`config.mk`:
```
export PLATFORM = ihp-sg13g2
export DESIGN_NAME = led_channel_scanner_flat
export DESIGN_NICKNAME = d
export VERILOG_FILES = /design/src/rtl/led_channel_scanner_if.sv /design/src/rtl/led_channel_scanner.sv /design/src/flat_wrapper.sv
export SDC_FILE = /design/constraint.sdc
export NUM_CORES = 1
export LEC_CHECK = 0
export BUFFER_PORTS_ARGS = -buffer_cell sg13g2_buf_1
export CAP_MARGIN = 25
export CORE_AREA = 35 35 98 101
export CTS_CLUSTER_SIZE = 6
export DETAILED_ROUTE_END_ITERATION = 7
export DIE_AREA = 0 0 133 136
export GPL_TIMING_DRIVEN = 0
export PLACE_DENSITY_LB_ADDON = 0.05
export SLEW_MARGIN = 10
export SYNTH_ARGS = -nofsm -noshare
export SYNTH_HDL_FRONTEND = slang
export SYNTH_SLANG_ARGS = --single-unit
```
`constraint.sdc`:
```
create_clock -name i_clk -period 1.1 [get_ports i_clk]
set_input_delay 0.055 -clock i_clk [delete_from_list [all_inputs] [get_ports i_clk]]
set_output_delay 0.055 -clock i_clk [all_outputs]
set_load 0.02 [all_outputs]
```
`src/rtl/led_channel_scanner_if.sv`:
```
// led_channel_scanner_if: channel data, mode controls and LED outputs of the scanner
interface led_channel_scanner_if #(
  parameter int N = 4,
  parameter int CHANNELS = 4,
  parameter int SEL_W = CHANNELS > 1 ? $clog2(CHANNELS) : 1
);
  logic [CHANNELS*N-1:0] i_ch_data;
  logic i_mode;
  logic [SEL_W-1:0] i_sel;
  logic i_freeze;
  logic i_step;
  logic [N-1:0] o_y;
  logic [SEL_W-1:0] o_ch;
  logic o_wrap;
  modport master (
    output i_ch_data, i_mode, i_sel, i_freeze, i_step,
    input o_y, o_ch, o_wrap
  );
  modport slave (
    input i_ch_data, i_mode, i_sel, i_freeze, i_step,
    output o_y, o_ch, o_wrap
  );
endinterface

```
`src/rtl/led_channel_scanner.sv`:
```
// led_channel_scanner: registered manual/auto-scan channel selector driving the LED bank
module led_channel_scanner #(
  parameter int N = 4,
  parameter int CHANNELS = 4,
  parameter int DWELL = 4
) (
  input logic i_clk,
  input logic i_rst_n,
  led_channel_scanner_if.slave bus
);
  localparam int SEL_W = CHANNELS > 1 ? $clog2(CHANNELS) : 1;
  localparam int CW = DWELL > 1 ? $clog2(DWELL) : 1;
  localparam logic [SEL_W-1:0] CH_LAST = SEL_W'(CHANNELS - 1);
  localparam logic [CW-1:0] C_LAST = CW'(DWELL - 1);
  typedef enum logic [1:0] {MANUAL, AUTO_RUN, AUTO_HOLD} state_t;
  state_t r_state;
  logic [CW-1:0] r_c;
  logic [SEL_W-1:0] r_ch;
  logic [N-1:0] r_y;
  logic r_wrap;
  logic [N-1:0] w_ch_data [CHANNELS];
  logic w_auto;
  logic w_adv;
  logic w_sel_ok;
  logic [SEL_W-1:0] w_ch_inc;
  logic [SEL_W-1:0] w_next_ch;
  logic [CW-1:0] w_next_c;
  for (genvar g = 0; g < CHANNELS; g++) begin : g_ch
    assign w_ch_data[g] = bus.i_ch_data[g*N +: N];
  end
  // Behaviour on each edge follows the state registered on the previous edge
  assign w_auto = r_state != MANUAL;
  assign w_adv = w_auto && (bus.i_step || (r_state == AUTO_RUN && r_c == C_LAST));
  assign w_ch_inc = r_ch == CH_LAST ? '0 : r_ch + 1'b1;
  assign w_sel_ok = {1'b0, bus.i_sel} < (SEL_W + 1)'(CHANNELS);
  always_comb begin
    w_next_ch = !w_auto ? (w_sel_ok ? bus.i_sel : r_ch) : (w_adv ? w_ch_inc : r_ch);
    w_next_c = (!w_auto || w_adv) ? '0 : (r_state == AUTO_RUN ? r_c + 1'b1 : r_c);
  end
  always_ff @(posedge i_clk or negedge i_rst_n) begin
    if (!i_rst_n) begin
      r_state <= MANUAL;
      r_c <= '0;
      r_ch <= '0;
      r_y <= '0;
      r_wrap <= 1'b0;
    end else begin
      r_state <= !bus.i_mode ? MANUAL : (bus.i_freeze ? AUTO_HOLD : AUTO_RUN);
      r_c <= w_next_c;
      r_ch <= w_next_ch;
      r_y <= w_ch_data[w_next_ch];
      r_wrap <= w_adv && r_ch == CH_LAST;
    end
  end
  assign bus.o_y = r_y;
  assign bus.o_ch = r_ch;
  assign bus.o_wrap = r_wrap;
endmodule
```
`src/flat_wrapper.sv`:
```
// flat-port wrapper written by rule: the top's interface ports become plain ports
module led_channel_scanner_flat 
#(
  parameter int N = 4,
  parameter int CHANNELS = 4,
  parameter int DWELL = 4
)
  (i_clk, i_rst_n, bus_i_ch_data, bus_i_mode, bus_i_sel, bus_i_freeze, bus_i_step, bus_o_y, bus_o_ch, bus_o_wrap);
  led_channel_scanner_if #(.N(N), .CHANNELS(CHANNELS)) bus_i ();
  input logic i_clk;
  input logic i_rst_n;
  input wire logic [$bits(bus_i.i_ch_data)-1:0] bus_i_ch_data;
  input wire logic [$bits(bus_i.i_mode)-1:0] bus_i_mode;
  input wire logic [$bits(bus_i.i_sel)-1:0] bus_i_sel;
  input wire logic [$bits(bus_i.i_freeze)-1:0] bus_i_freeze;
  input wire logic [$bits(bus_i.i_step)-1:0] bus_i_step;
  output wire logic [$bits(bus_i.o_y)-1:0] bus_o_y;
  output wire logic [$bits(bus_i.o_ch)-1:0] bus_o_ch;
  output wire logic [$bits(bus_i.o_wrap)-1:0] bus_o_wrap;
  assign bus_i.i_ch_data = bus_i_ch_data;
  assign bus_i.i_mode = bus_i_mode;
  assign bus_i.i_sel = bus_i_sel;
  assign bus_i.i_freeze = bus_i_freeze;
  assign bus_i.i_step = bus_i_step;
  assign bus_o_y = bus_i.o_y;
  assign bus_o_ch = bus_i.o_ch;
  assign bus_o_wrap = bus_i.o_wrap;
  led_channel_scanner #(.N(N), .CHANNELS(CHANNELS), .DWELL(DWELL)) u_core (.i_clk(i_clk), .i_rst_n(i_rst_n), .bus(bus_i));
endmodule
```
Yosys cells after proc, flatten, opt, wreduce, memory -nomap -nowiden
Cells that the tools add are included.
Widths: inputs -> output; s select.
- flip-flop bits (word level): 11
- bits of input ports: 23
- output and inout bits: 7
- word-level logic and storage cells: 30
- $add $sub $neg: 2
- magnitude comparators: 1
- equal/unequal tests: 3
- multiplexer cells: 10
- bitwise logic cells: 1
- reduce and logical (&&, ||, !) cells: 8
- operators by type and width (kind ; count):
    $mux 2 ; 7
    $bmux 4 s2 ; 1
    $mux 4 ; 2
    $add 2x1->2 const B ; 2
    $eq 2x2->1 const B ; 2
    $reduce_bool 2->1 ; 2
    $ge 3x3->1 const B ; 1
    $logic_and 1x1->1 ; 3
    $not 2->3 ; 1
    $eq 2x1->1 const B ; 1
    $logic_or 1x1->1 ; 2
    $logic_not 1->1 ; 1

Logic depth before layout (Yosys ltp)
Gate-level depths: netlist (run 1).
- depth in word-level cells: 10
- depth in mapped cells: 6
- depth with buffers taken out: 5

Worst setup path after synthesis (run 1)
Ideal clock, no wire load.
- kind: reg2reg
- start point: register u_core.r_state[1]
- end point: register u_core.r_y[0], in the netlist u_core.bus.o_y[0]
- library setup time: 0.123 ns
- arrival: 0.874 ns
- required time: 0.977 ns
- path slack: 0.103 ns
- stages on the path, launching flop included: 6
- buffers on the path: 1
- clock period less this slack: 0.997 ns
- cells stage by stage: dfrbpq_1 nor2_2 o21ai_1 a221oi_1 buf_4 mux4_1
- longest elaborated chain between the ends: 10
- elaborated cells on any way between the ends: 11
- classes of those cells: eq/ne: 1; mux: 5; bitwise: 1; reduce/logical: 4
- ends and longest elaborated chain (element ; line ; RTL):
    from (decl) ; led_channel_scanner.sv:16 ; state_t r_state;
    from (signal assigned) ; led_channel_scanner.sv:48 ; r_state <= !bus.i_mode ? MANUAL : (bus.i_freeze ? AUTO_HOLD : AUTO_RUN);
    $eq 2x1->1 ; led_channel_scanner.sv:33 ; assign w_adv = w_auto && (bus.i_step || (r_state == AUTO_RUN && r_c == C_LAST));
    $logic_and 1x1->1 ; led_channel_scanner.sv:33 ;
    $logic_or 1x1->1 ; led_channel_scanner.sv:33 ;
    $logic_and 1x1->1 ; led_channel_scanner.sv:33 ;
    $mux 2 ; led_channel_scanner.sv:37 ; w_next_ch = !w_auto ? (w_sel_ok ? bus.i_sel : r_ch) : (w_adv ? w_ch_inc : r_ch);
    $mux 2 * ; led_channel_scanner.sv:37 ;
    net u_core.w_next_ch[0] ; led_channel_scanner.sv:26 ; logic [SEL_W-1:0] w_next_ch;
    $not 2->3 (not written as such) * ; led_channel_scanner.sv:51 ; r_y <= w_ch_data[w_next_ch];
    $bmux 4 s2 * ; led_channel_scanner.sv:51 ;
    $mux 4 (not written as such) * (2 in series) ; led_channel_scanner.sv:51 ;
    to (signal assigned) ; led_channel_scanner.sv:51 ;
    to (decl) ; led_channel_scanner.sv:19 ; logic [N-1:0] r_y;
The timed path passes the listed nets; every way through them passes the cells marked *. The select of a mux whose other input is x is not followed.
A chain may end at the register's enable or synchronous reset.

Worst setup path in the final report (run 1)
- start point: register u_core.r_state[0]
- end point: register u_core.r_y[2], in the netlist u_core.bus.o_y[2]
Same word-level chain as after synthesis.

==> summary.txt, run 1 <==
Synth
  • Distinct cells, synth: 20
  • Synth Instances: between 40 and 50
  • Seq/Total Area, Yosys: 0.534
  • Syn Nets: 69
  • Synth warn: 1
  • Seq cells post-synth: 11
  • Post-synth top area cell: dfrbpq_1
  • Synth area leaders: dfrbpq_1 (53%), mux4_1 (15%), nand3b_1 (3.8%), nor2b_1 (3.6%), o21ai_1 (3.6%)
  • Post-synth top area share: 0.534
  • Mean Syn Cell Area: between 20 and 25 µm²
  • Synth Cell Area: just over 1000 µm²

Clock tree
  • Clk buf depth: 2
  • Post-CTS Hold Fix Bufs: 0
  • CTS Buf Count: 3
  • Worst skew pair latency: roughly 160 ps
  • H-tree depth: 1
  • Clock sinks: 11
  • CTS tree: built
  • Clock Tree Root: buf_2
  • CTS clk-pin slew, worst paths: 60 ps

Pwr
  • Worst VDD drop: ~4.2 mV
  • Pwr/cell area: a little under 700 nW/µm²
  • LEAKAGE: 0.162 µW

Routing
  • DR WL Metal3: about 1.5 mm
  • DRC Markers: 0
  • Wire length on Metal2: just over 1 mm
  • Vias/cell: 5.46
  • DR WL Metal4: 7 µm
  • Wire length per cell: just over 30 µm
  • First-pass DRT Iterations: 2
  • Via count: 453
  • DRC marker count from the first detailed-route iteration: 3
  • ANT nets after route: 0
  • WL final: about 2.5 mm

Worst setup path
  • Req. time, crit path: approximately 1200 ps
  • Critical path type: reg -> reg
  • Reg-to-reg startpoint: u_core.r_state[0]$_DFF_PN0_
  • Setup crit end kind: flop
  • CP startpoint: u_core.r_state[0]$_DFF_PN0_
  • CP arrival: approximately 1100 ps
  • CP max FO: 5
  • Critical path launch point type: flop

Final layout
  • Reg area: around 540 µm²
  • Nets: between 100 and 150
  • Commonest non-fill, non-tap cell in the layout: buf_1
  • Share of cells above drive strength 1: 0.157
  • Post-layout util: 0.339
  • Commonest cells after routing, fill and taps aside: buf_1 (32), dfrbpq_1 (9), buf_2 (5)
  • Antenna cells: 0
  • Multi-input logic area: 414 µm²
  • Fillers: 257
  • Area Growth Syn to Fin: 27.7%

Die
  • Die Y: 136 µm
  • Die X: 133 µm
  • # Taps: 0
  • Initial Util: 0.265
  • Row cnt: 16
  • Area of the die: ~18,000 µm²
  • Core area: around 3800 µm²
  • I/O pin total: 30

STA
  • Setup TNS: 0 ps
  • Max-fanout violation count: 0
  • Final hold violation count: 0
  • Period utilisation layout: 0.945
  • Fmax: slightly below 1 GHz
  • Final Slew Violations: 0
  • Min cycle time layout: just over 1000 ps
  • Slew margin rel.: 0.910
  • Slew @ Worst Pin: 225 ps
  • Worst Skew: roughly 3 ps
  • Final setup fails: 0

Outcome
  • Outcome: complete, no violations

GRT
  • Pin count of the biggest net entering global routing: 9
  • Initial antenna violation count: 0
  • GR Overflow Total: 0
  • Vias in the first global route: roughly 500
  • First-pass GRT wire length: 3.53 mm
  • Gr usage total: 0.0190

Placed design
  • Routability congestion estimate from global placement: between 0.5 and 0.6
  • Port bufs: 29
  • DP HPWL: approximately 2.3 mm

Flow run
  • Max_cap viols: 0

Worst hold path
  • Hold_sp: bus_i_freeze
  • Min-delay worst type: in -> reg
[path summary, 6_finish.rpt]
kind                                                to  slack, ps  cells after the start
setup / recovery           u_core.bus.o_y[2]$_DFF_PN0_         60                      6
hold / removal             u_core.r_state[0]$_DFF_PN0_         20                      2
setup reg to reg           u_core.bus.o_y[2]$_DFF_PN0_         60                      6
hold reg to reg            u_core.bus.o_wrap$_DFF_PN0_        330                      2
max in group asynchronous  u_core.bus.o_y[2]$_DFF_PN0_        680                      2
min in group asynchronous  u_core.r_state[1]$_DFF_PN0_        120                      1
[cell usage after synthesis, drive strengths merged]
cell and count:
nor2 1, and2 1, nand2 2, nand3b 3
nor3 1, o21ai 4, inv 4, nor2b 5
mux4 4, a22oi 1, nand2b 2, a221oi 2
a21oi 3, buf 2, dfrbpq 11
[area by class of cell]
class | instances | area share
flip-flops and latches | 11 | 0.421
multi-input cells | 29 | 0.321
repair buffers | 33 | 0.187
inverters | 4 | 0.0268
clock buffers | 3 | 0.0211
plain buffers | 2 | 0.0183
clock inverters | 1 | 0.00423
[where the power goes]
| group | switching [µW] | internal [µW] | total [µW] |
|---|---|---|---|
| clock | 77.1 | 57.1 | 134 |
| combinational | 76.1 | 85.8 | 162 |
| sequential | 15.6 | 585 | 601 |
| total | 169 | 728 | 897 |
[logic make-up after synthesis]
family / after synthesis / share of synthesized area
AND/OR/NAND/NOR: 15 / 0.156
flip-flops: 11 / 0.534
multiplexers: 4 / 0.151
AO/OA/AOI/OAI: 10 / 0.102
buffers and inverters: 6 / 0.0558
[critical path: stages, from the launching register on]
cell and delay (ps):
dfrbpq_1 210, nor2b_2 110, nand2b_2 30, o21ai_1 50
a221oi_1 140, buf_4 160, mux4_1 220
[state kept, by name, indices dropped and copies added, names as in the netlist]
name / count
u_core.r_state: 2
u_core.r_c: 2
u_core.bus.o_y: 4
u_core.bus.o_wrap: 1
u_core.bus.o_ch: 2
[through the flow]
stage / power [µW] / hold slack, ps / area [µm²] / cells / setup WS, ps
global placement: 771 / 185 / 1220 / 75 / -16.3
global route: 936 / 10.9 / 1290 / 83 / -0.133
floorplan: 707 / 108 / 1010 / 46 / 103
finish: 897 / 18.2 / 1290 / 83 / 60.9
CTS: 903 / 17.0 / 1260 / 80 / 29.2
detailed placement: 770 / 187 / 1230 / 76 / 11.3
[routing by layer]
layer | vias to the layer above | track usage | share of wire
Metal5 | - | 0 | 0
Metal4 | 0 | 0 | 0.0028
Metal3 | 4 | 0.0416 | 0.59
Metal2 | 197 | 0.0332 | 0.40
Metal1 | 252 | - | -
[repair_timing]
| action | in CTS | in global routing |
|---|---|---|
| setup buffers | 0 | 3 |
| pin swaps | 0 | 1 |
| setup endpoints to repair | 1 | 4 |
| resized for setup | 1 | 2 |
No activity file was read; power rests on OpenSTA's default activity.
==> run 2: changes to the inputs <==
ABC_AREA = 1   (was default)
==> summary.txt, run 2 <==
Final layout
  • Share of cells above drive strength 1: 0.135 (-0.0213)
  • Area Growth Syn to Fin: 26.5%
  • Nets: 157 (+47%)
  • Max reg flops: 4 (unchanged)
  • Fillers: 274 (+6.6%)
  • Commonest cells after routing, fill and taps aside: buf_1 (33), nand3_1 (29), inv_1 (22)
  • Antenna cells: 0 (unchanged)
  • Commonest non-fill, non-tap cell in the layout: buf_1

STA
  • Min cycle time layout: 1020 ps (-15.7 ps)
  • Slew @ Worst Pin: 222 ps (-2.78 ps)
  • Max-fanout violation count: 0 (unchanged)
  • Slew margin rel.: 0.911 (+0.00111)
  • Worst Skew: 7.28 ps (+4.25 ps)
  • Final hold violation count: 0 (unchanged)
  • Period utilisation layout: 0.930 (-0.0143)
  • Unrepaired setup endpoints after global routing: yes
  • Final setup fails: 0 (unchanged)
  • Fmax: 0.977 GHz (+1.5%)
  • Final Slew Violations: 0 (unchanged)
  • Hold slack: 30.3 ps (+12.1 ps)

Clock tree
  • Clk buf depth: 2 (unchanged)
  • Worst skew pair latency: 160 ps (about the same)
  • Clock sinks: 11 (unchanged)
  • Clock Tree Root: buf_2
  • CTS Buf Count: 3 (unchanged)
  • CTS clk-pin slew, worst paths: 70 ps (about the same)
  • H-tree depth: 1 (unchanged)
  • CTS tree: built

Worst setup path
  • Register-to-Register Path Depth: 11 (+5)
  • Reg-to-reg startpoint: u_core.r_state[1]$_DFF_PN0_
  • Crit path capture: u_core.bus.o_y[2]$_DFF_PN0_
  • R2R Setup Slk: 80 ps (+20 ps)
  • Critical-path top delay cell: dfrbpq_2
  • Critical path launch point type: flop
  • Buf/Inv on CP: 2 (+1)
  • CP max FO: 5 (unchanged)
  • Cell family with most CP delay: simple AND/OR/NAND/NOR gates
  • CP startpoint: u_core.r_state[1]$_DFF_PN0_
  • CP Depth: 11 (+5)
  • Max stage delay on crit path: 220 ps (about the same)
  • Reg2reg end: u_core.bus.o_y[2]$_DFF_PN0_
  • Critical path type: reg -> reg
  • CP arrival: 1070 ps (-20 ps)
  • Setup crit end kind: flop
  • Req. time, crit path: 1140 ps (about the same)
  • Crit-path cells: inv_4 -> nand2_2 -> nand2_2 -> nand3_1 -> buf_1 -> nand2b_1 -> nand2_1 -> nor2_1 -> nor2b_2 -> nand3_1 -> nand2_1

Die
  • Row cnt: 16 (unchanged)
  • Area of the die: 18,100 µm² (unchanged)
  • I/O pin total: 30 (unchanged)
  • Die X: 133 µm (unchanged)
  • Core area: 3800 µm² (unchanged)
  • # Taps: 0 (unchanged)
  • Die Y: 136 µm (unchanged)
  • Initial Util: 0.319 (+0.0539)

GRT
  • Gr usage total: 0.0225 (+0.00349)
  • First-pass GRT wire length: 4.38 mm (+24%)
  • Initial antenna violation count: 0 (unchanged)
  • Pin count of the biggest net entering global routing: 9 (unchanged)
  • GR Overflow Total: 0 (unchanged)
  • Vias in the first global route: 686 (+38%)

Pwr
  • Worst VDD drop: 4.32 mV (+3.1%)
  • LEAKAGE: 0.143 µW (-11%)
  • Power, Total: 1000 µW (+12%)
  • Clock Power Share: 0.138 (-0.012)
  • Switch share: 0.228 (+0.0402)
  • Logic pwr share: 0.222 (+0.042)
  • Pint: 773 µW (+6.2%)
  • Psw: 229 µW (+36%)
  • Pwr/cell area: 653 nW/µm² (-6.2%)
  • Flop pwr share: 0.640 (-0.030)

Routing
  • Wire length per cell: 22.8 µm (-26%)
  • Via count: 637 (+41%)
  • Vias/cell: 4.79 (-12%)
  • ANT nets after route: 0 (unchanged)
  • First-pass DRT Iterations: 4 (+2)
  • DRC marker count from the first detailed-route iteration: 31 (+28)
  • DRC Markers: 0 (unchanged)
  • WL final: 3.03 mm (+19%)

Synth
  • Mean Syn Cell Area: 12.9 µm² (-41%)
  • Synth Cell Area: 1210 µm² (+20%)
  • Most common cell in the netlist: nand3_1
  • Post-synth top area cell: dfrbpq_1
  • Post-synth top area share: 0.444 (-0.0902)
  • Seq cells post-synth: 11 (unchanged)
  • Synth area leaders: dfrbpq_1 (44%), nand3_1 (22%), inv_1 (9.4%), nand2_1 (7.8%), nand2_2 (3.6%)
  • Synth Instances: 94 (+100%)
  • Distinct cells, synth: 18 (-10%)
  • Syn Nets: 117 (+70%)
  • Seq/Total Area, Yosys: 0.444 (-0.0902)
  • Synth warn: 1 (unchanged)
  • Synth Flop Type: dfrbpq_1
  • Synth cell count leaders: nand3_1 (29), inv_1 (21), nand2_1 (13), dfrbpq_1 (11), nand2_2 (4)

Outcome
  • Outcome: complete, no violations

Worst hold path
  • Hold_sp: bus_i_mode
  • Min-delay worst type: in -> reg

Placed design
  • Port bufs: 29 (unchanged)
  • DP HPWL: 2.60 mm (+15%)
  • Routability congestion estimate from global placement: 0.488 (-14%)

Flow run
  • Max_cap viols: 0 (unchanged)
run 2: cell types whose count changed in the layout (fill, tap and decap cells not counted), moves of 2 or more:
cell / previous run / this run
o21ai_1: 4 / 1
nand3_1: 0 / 29
inv_1: 4 / 22
mux4_1: 4 / 0
nor2_1: 0 / 2
nor2b_1: 4 / 2
a21oi_1: 3 / 1
nand2_1: 1 / 12
nand3b_1: 3 / 0
nand2_2: 1 / 5
run 2: what timing repair did:
action,in CTS,in global routing
hold endpoints to repair,1,0
gates resized for setup,1,6
setup buffers,0,2
pin swaps,0,4
endpoints found under the setup margin,4,4
hold buffers,1,0
run 2: kinds of logic after synthesis:
group	synth area share
flip-flops	0.444
buffers and inverters	0.129
AO/OA/AOI/OAI	0.0269
AND/OR/NAND/NOR	0.401
run 2: final cells by class:
cell class / count / area [µm²] / area share
flip-flops and latches: 11 / 544 / 0.355
clock buffers: 3 / 27.2 / 0.0177
plain buffers: 2 / 23.6 / 0.0154
inverters: 23 / 132 / 0.0863
multi-input cells: 58 / 523 / 0.340
repair buffers: 35 / 279 / 0.182
clock inverters: 1 / 5.44 / 0.00355
run 2: worst min-delay path by stage:
stage	end	cells after the start	slack (ps)
finish	u_core.r_state[1]$_DFF_PN0_	3	30
detailed placement	u_core.r_state[0]$_DFF_PN0_	2	180
floorplan	u_core.r_state[0]$_DFF_PN0_	1	110
global placement	u_core.r_state[0]$_DFF_PN0_	2	180
global route	u_core.r_state[0]$_DFF_PN0_	2	40
CTS	u_core.r_state[1]$_DFF_PN0_	3	20
run 2: worst reg2reg max path, stage by stage, from the launching register on:
cell and delay [ps]:
dfrbpq_2 220, inv_4 30, nand2_2 30, nand2_2 70, nand3_1 70, buf_1 70
nand2b_1 70, nand2_1 40, nor2_1 50, nor2b_2 100, nand3_1 90, nand2_1 60
run 2: power groups by stage:
stage	Sequential, µW	Combinational (µW)	Clock [µW]
floorplan	667	115	0
global placement	647	211	0
detailed placement	647	216	0
CTS	638	219	143
global route	646	253	156
finish	641	222	138
run 2: routing by layer:
metal,GRT usage,wire [µm]
Metal2,0.0538,1680
Metal3,0.0381,1340
Metal4,0,21
Metal5,0,0
run 2: metrics by stage:
stage               TNS (ps)  utilization  worst slack [ps]  cell area, µm²  cells
floorplan                  0            -               254            1210     94
global placement           0        0.375               127            1420    123
detailed placement     -34.4        0.380             -22.2            1450    126
CTS                        0        0.394              8.96            1500    131
global route           -88.0        0.404             -38.0            1530    133
finish                     0        0.404              76.6            1530    133
==> run 3: changes to the inputs <==
SETUP_SLACK_MARGIN = 0.1   (was default)
==> summary.txt, run 3 (synthesized netlist as in run 2, its figures left out) <==
Placed design
  • DP Worst Slack: -22.2 ps (unchanged)
  • DP HPWL: 2.60 mm (unchanged)
  • Routability congestion estimate from global placement: 0.488 (unchanged)
  • DP Cell Count: 126 (unchanged)
  • Port bufs: 29 (unchanged)

GRT
  • Gr usage total: 0.0229 (+0.000332)
  • Pin count of the biggest net entering global routing: 9 (unchanged)
  • First-pass GRT wire length: 4.45 mm (+1.5%)
  • Vias in the first global route: 691 (+0.73%)
  • Initial antenna violation count: 0 (unchanged)
  • GR Overflow Total: 0 (unchanged)

Die
  • Die Y: 136 µm (unchanged)
  • Row cnt: 16 (unchanged)
  • Die X: 133 µm (unchanged)
  • Core area: 3800 µm² (unchanged)
  • Initial Util: 0.319 (unchanged)
  • Area of the die: 18,100 µm² (unchanged)
  • I/O pin total: 30 (unchanged)
  • # Taps: 0 (unchanged)

Worst setup path
  • Reg-to-reg startpoint: u_core.r_state[1]$_DFF_PN0_
  • R2R Setup Slk: 80 ps (about the same)
  • CP max FO: 5 (unchanged)
  • Register-to-Register Path Depth: 11 (unchanged)
  • CP arrival: 1060 ps (about the same)
  • Req. time, crit path: 1140 ps (about the same)
  • Reg2reg end: u_core.bus.o_y[0]$_DFF_PN0_
  • Critical path type: reg -> reg
  • Critical path launch point type: flop
  • Crit-path cells: inv_4 -> nand2_2 -> nand2_2 -> nand3_1 -> buf_1 -> nand2b_1 -> nand2_1 -> nor2_1 -> nor2b_2 -> nand3_1 -> nand2_1
  • Critical-path top delay cell: dfrbpq_2
  • Max stage delay on crit path: 220 ps (about the same)
  • Setup crit end kind: flop

STA
  • Worst Skew: 6.58 ps (-0.698 ps)
  • Fmax: 0.984 GHz (+0.71%)
  • Final setup fails: 0 (unchanged)
  • Final Slew Violations: 0 (unchanged)
  • Max-fanout violation count: 0 (unchanged)
  • Final hold violation count: 0 (unchanged)
  • Slew margin rel.: 0.911 (about the same)
  • Hold slack: 31.0 ps (+0.679 ps)
  • Min cycle time layout: 1020 ps (-7.23 ps)
  • Unrepaired setup endpoints after global routing: yes
  • Setup slack after layout: 83.9 ps (+7.23 ps)
  • Period utilisation layout: 0.924 (-0.00658)
  • Slew @ Worst Pin: 223 ps (+0.487 ps)
  • Setup TNS: 0 ps (unchanged)

Clock tree
  • Clk buf depth: 2 (unchanged)
  • CTS Buf Count: 3 (unchanged)
  • Clock Tree Root: buf_2
  • CTS clk-pin slew, worst paths: 70 ps (about the same)
  • CTS tree: built
  • Worst skew pair latency: 160 ps (about the same)
  • H-tree depth: 1 (unchanged)
  • Clock sinks: 11 (unchanged)

Final layout
  • Commonest cells after routing, fill and taps aside: buf_1 (35), nand3_1 (29), inv_1 (22)
  • Area Growth Syn to Fin: 27.8%
  • Final non-filler cell total: 135 (+1.5%)
  • Nets: 159 (+1.3%)
  • Antenna cells: 0 (unchanged)
  • Commonest non-fill, non-tap cell in the layout: buf_1
  • Share of cells above drive strength 1: 0.141 (+0.00540)
  • Max reg flops: 4 (unchanged)
  • Post-layout util: 0.408 (+0.00429)

Worst hold path
  • Hold_sp: bus_i_mode
  • Min-delay worst type: in -> reg
  • Hold Crit Endpoint: u_core.r_state[1]$_DFF_PN0_
  • Hold depth: 3 (unchanged)

Pwr
  • Pwr/cell area: 648 nW/µm² (-0.71%)
  • Worst VDD drop: 4.32 mV (-0.16%)
  • LEAKAGE: 0.143 µW (-0.62%)

Routing
  • First-pass DRT Iterations: 4 (unchanged)
  • Vias/cell: 4.87 (+1.6%)
  • ANT nets after route: 0 (unchanged)
  • DRC Markers: 0 (unchanged)
  • Wire length per cell: 22.5 µm (-1.2%)
  • WL final: 3.04 mm (+0.30%)
  • DRC marker count from the first detailed-route iteration: 27 (-13%)
  • Via count: 657 (+3.1%)

Flow run
  • Max_cap viols: 0 (unchanged)

Outcome
  • Outcome: complete, no violations
-- run 3: per-layer routing --
| metal | routed length, µm | global-route usage |
|---|---|---|
| Metal2 | 1680 | 0.0553 |
| Metal3 | 1340 | 0.0381 |
| Metal4 | 20 | 0 |
| Metal5 | 0 | 0 |
-- run 3: stage by stage --
stage	power, µW	cell area (µm²)
finish	1010	1550
global route	1060	1550
global placement	857	1420
CTS	1010	1540
detailed placement	863	1450
floorplan	782	1210
-- run 3: where the power goes --
part           total [µW]  internal, µW  switching [µW]
logic                 225          96.0             129
clock network         138          57.2            80.6
registers             642           623            19.3
-- run 3: worst max-delay path by stage --
stage	endpoint	cells after the start	start
2_1_floorplan	u_core.bus.o_y[0]$_DFF_PN0_	10	u_core.r_state[1]$_DFF_PN0_
3_3_place_gp	u_core.bus.o_y[2]$_DFF_PN0_	5	u_core.r_state[1]$_DFF_PN0_
3_5_place_dp	u_core.bus.o_y[2]$_DFF_PN0_	11	u_core.r_state[1]$_DFF_PN0_
4_1_cts	u_core.bus.o_y[2]$_DFF_PN0_	11	u_core.r_state[1]$_DFF_PN0_
5_1_grt	u_core.bus.o_y[0]$_DFF_PN0_	10	u_core.r_state[1]$_DFF_PN0_
6_report	u_core.bus.o_y[0]$_DFF_PN0_	11	u_core.r_state[1]$_DFF_PN0_
-- run 3: area by class of cell --
type                       instances  area, µm²
sequential                        11        546
multi-input combinational         58        523
clock buffer                       3       27.2
timing repair buffer              37        294
buffer                             2       23.6
fill                             273       2250
inverter                          23        132
clock inverter                     1       5.44
-- run 3: worst max-delay path, delay by kind of cell (launching register included) --
| kind | cells | cell delay [ps] |
|---|---|---|
| buffers and inverters | 2 | 110 |
| flip-flops | 1 | 220 |
| AND/OR/NAND/NOR | 9 | 570 |
-- run 3: repair_timing --
| item | 4_1_cts | 5_1_grt |
|---|---|---|
| hold buffers | 1 | 0 |
| endpoints found under the setup margin | 4 | 5 |
| gates cloned | 0 | 0 |
| hold endpoints to repair | 1 | 0 |
| gates resized for setup | 5 | 3 |
| setup buffers | 4 | 0 |
| pin swaps | 2 | 2 |
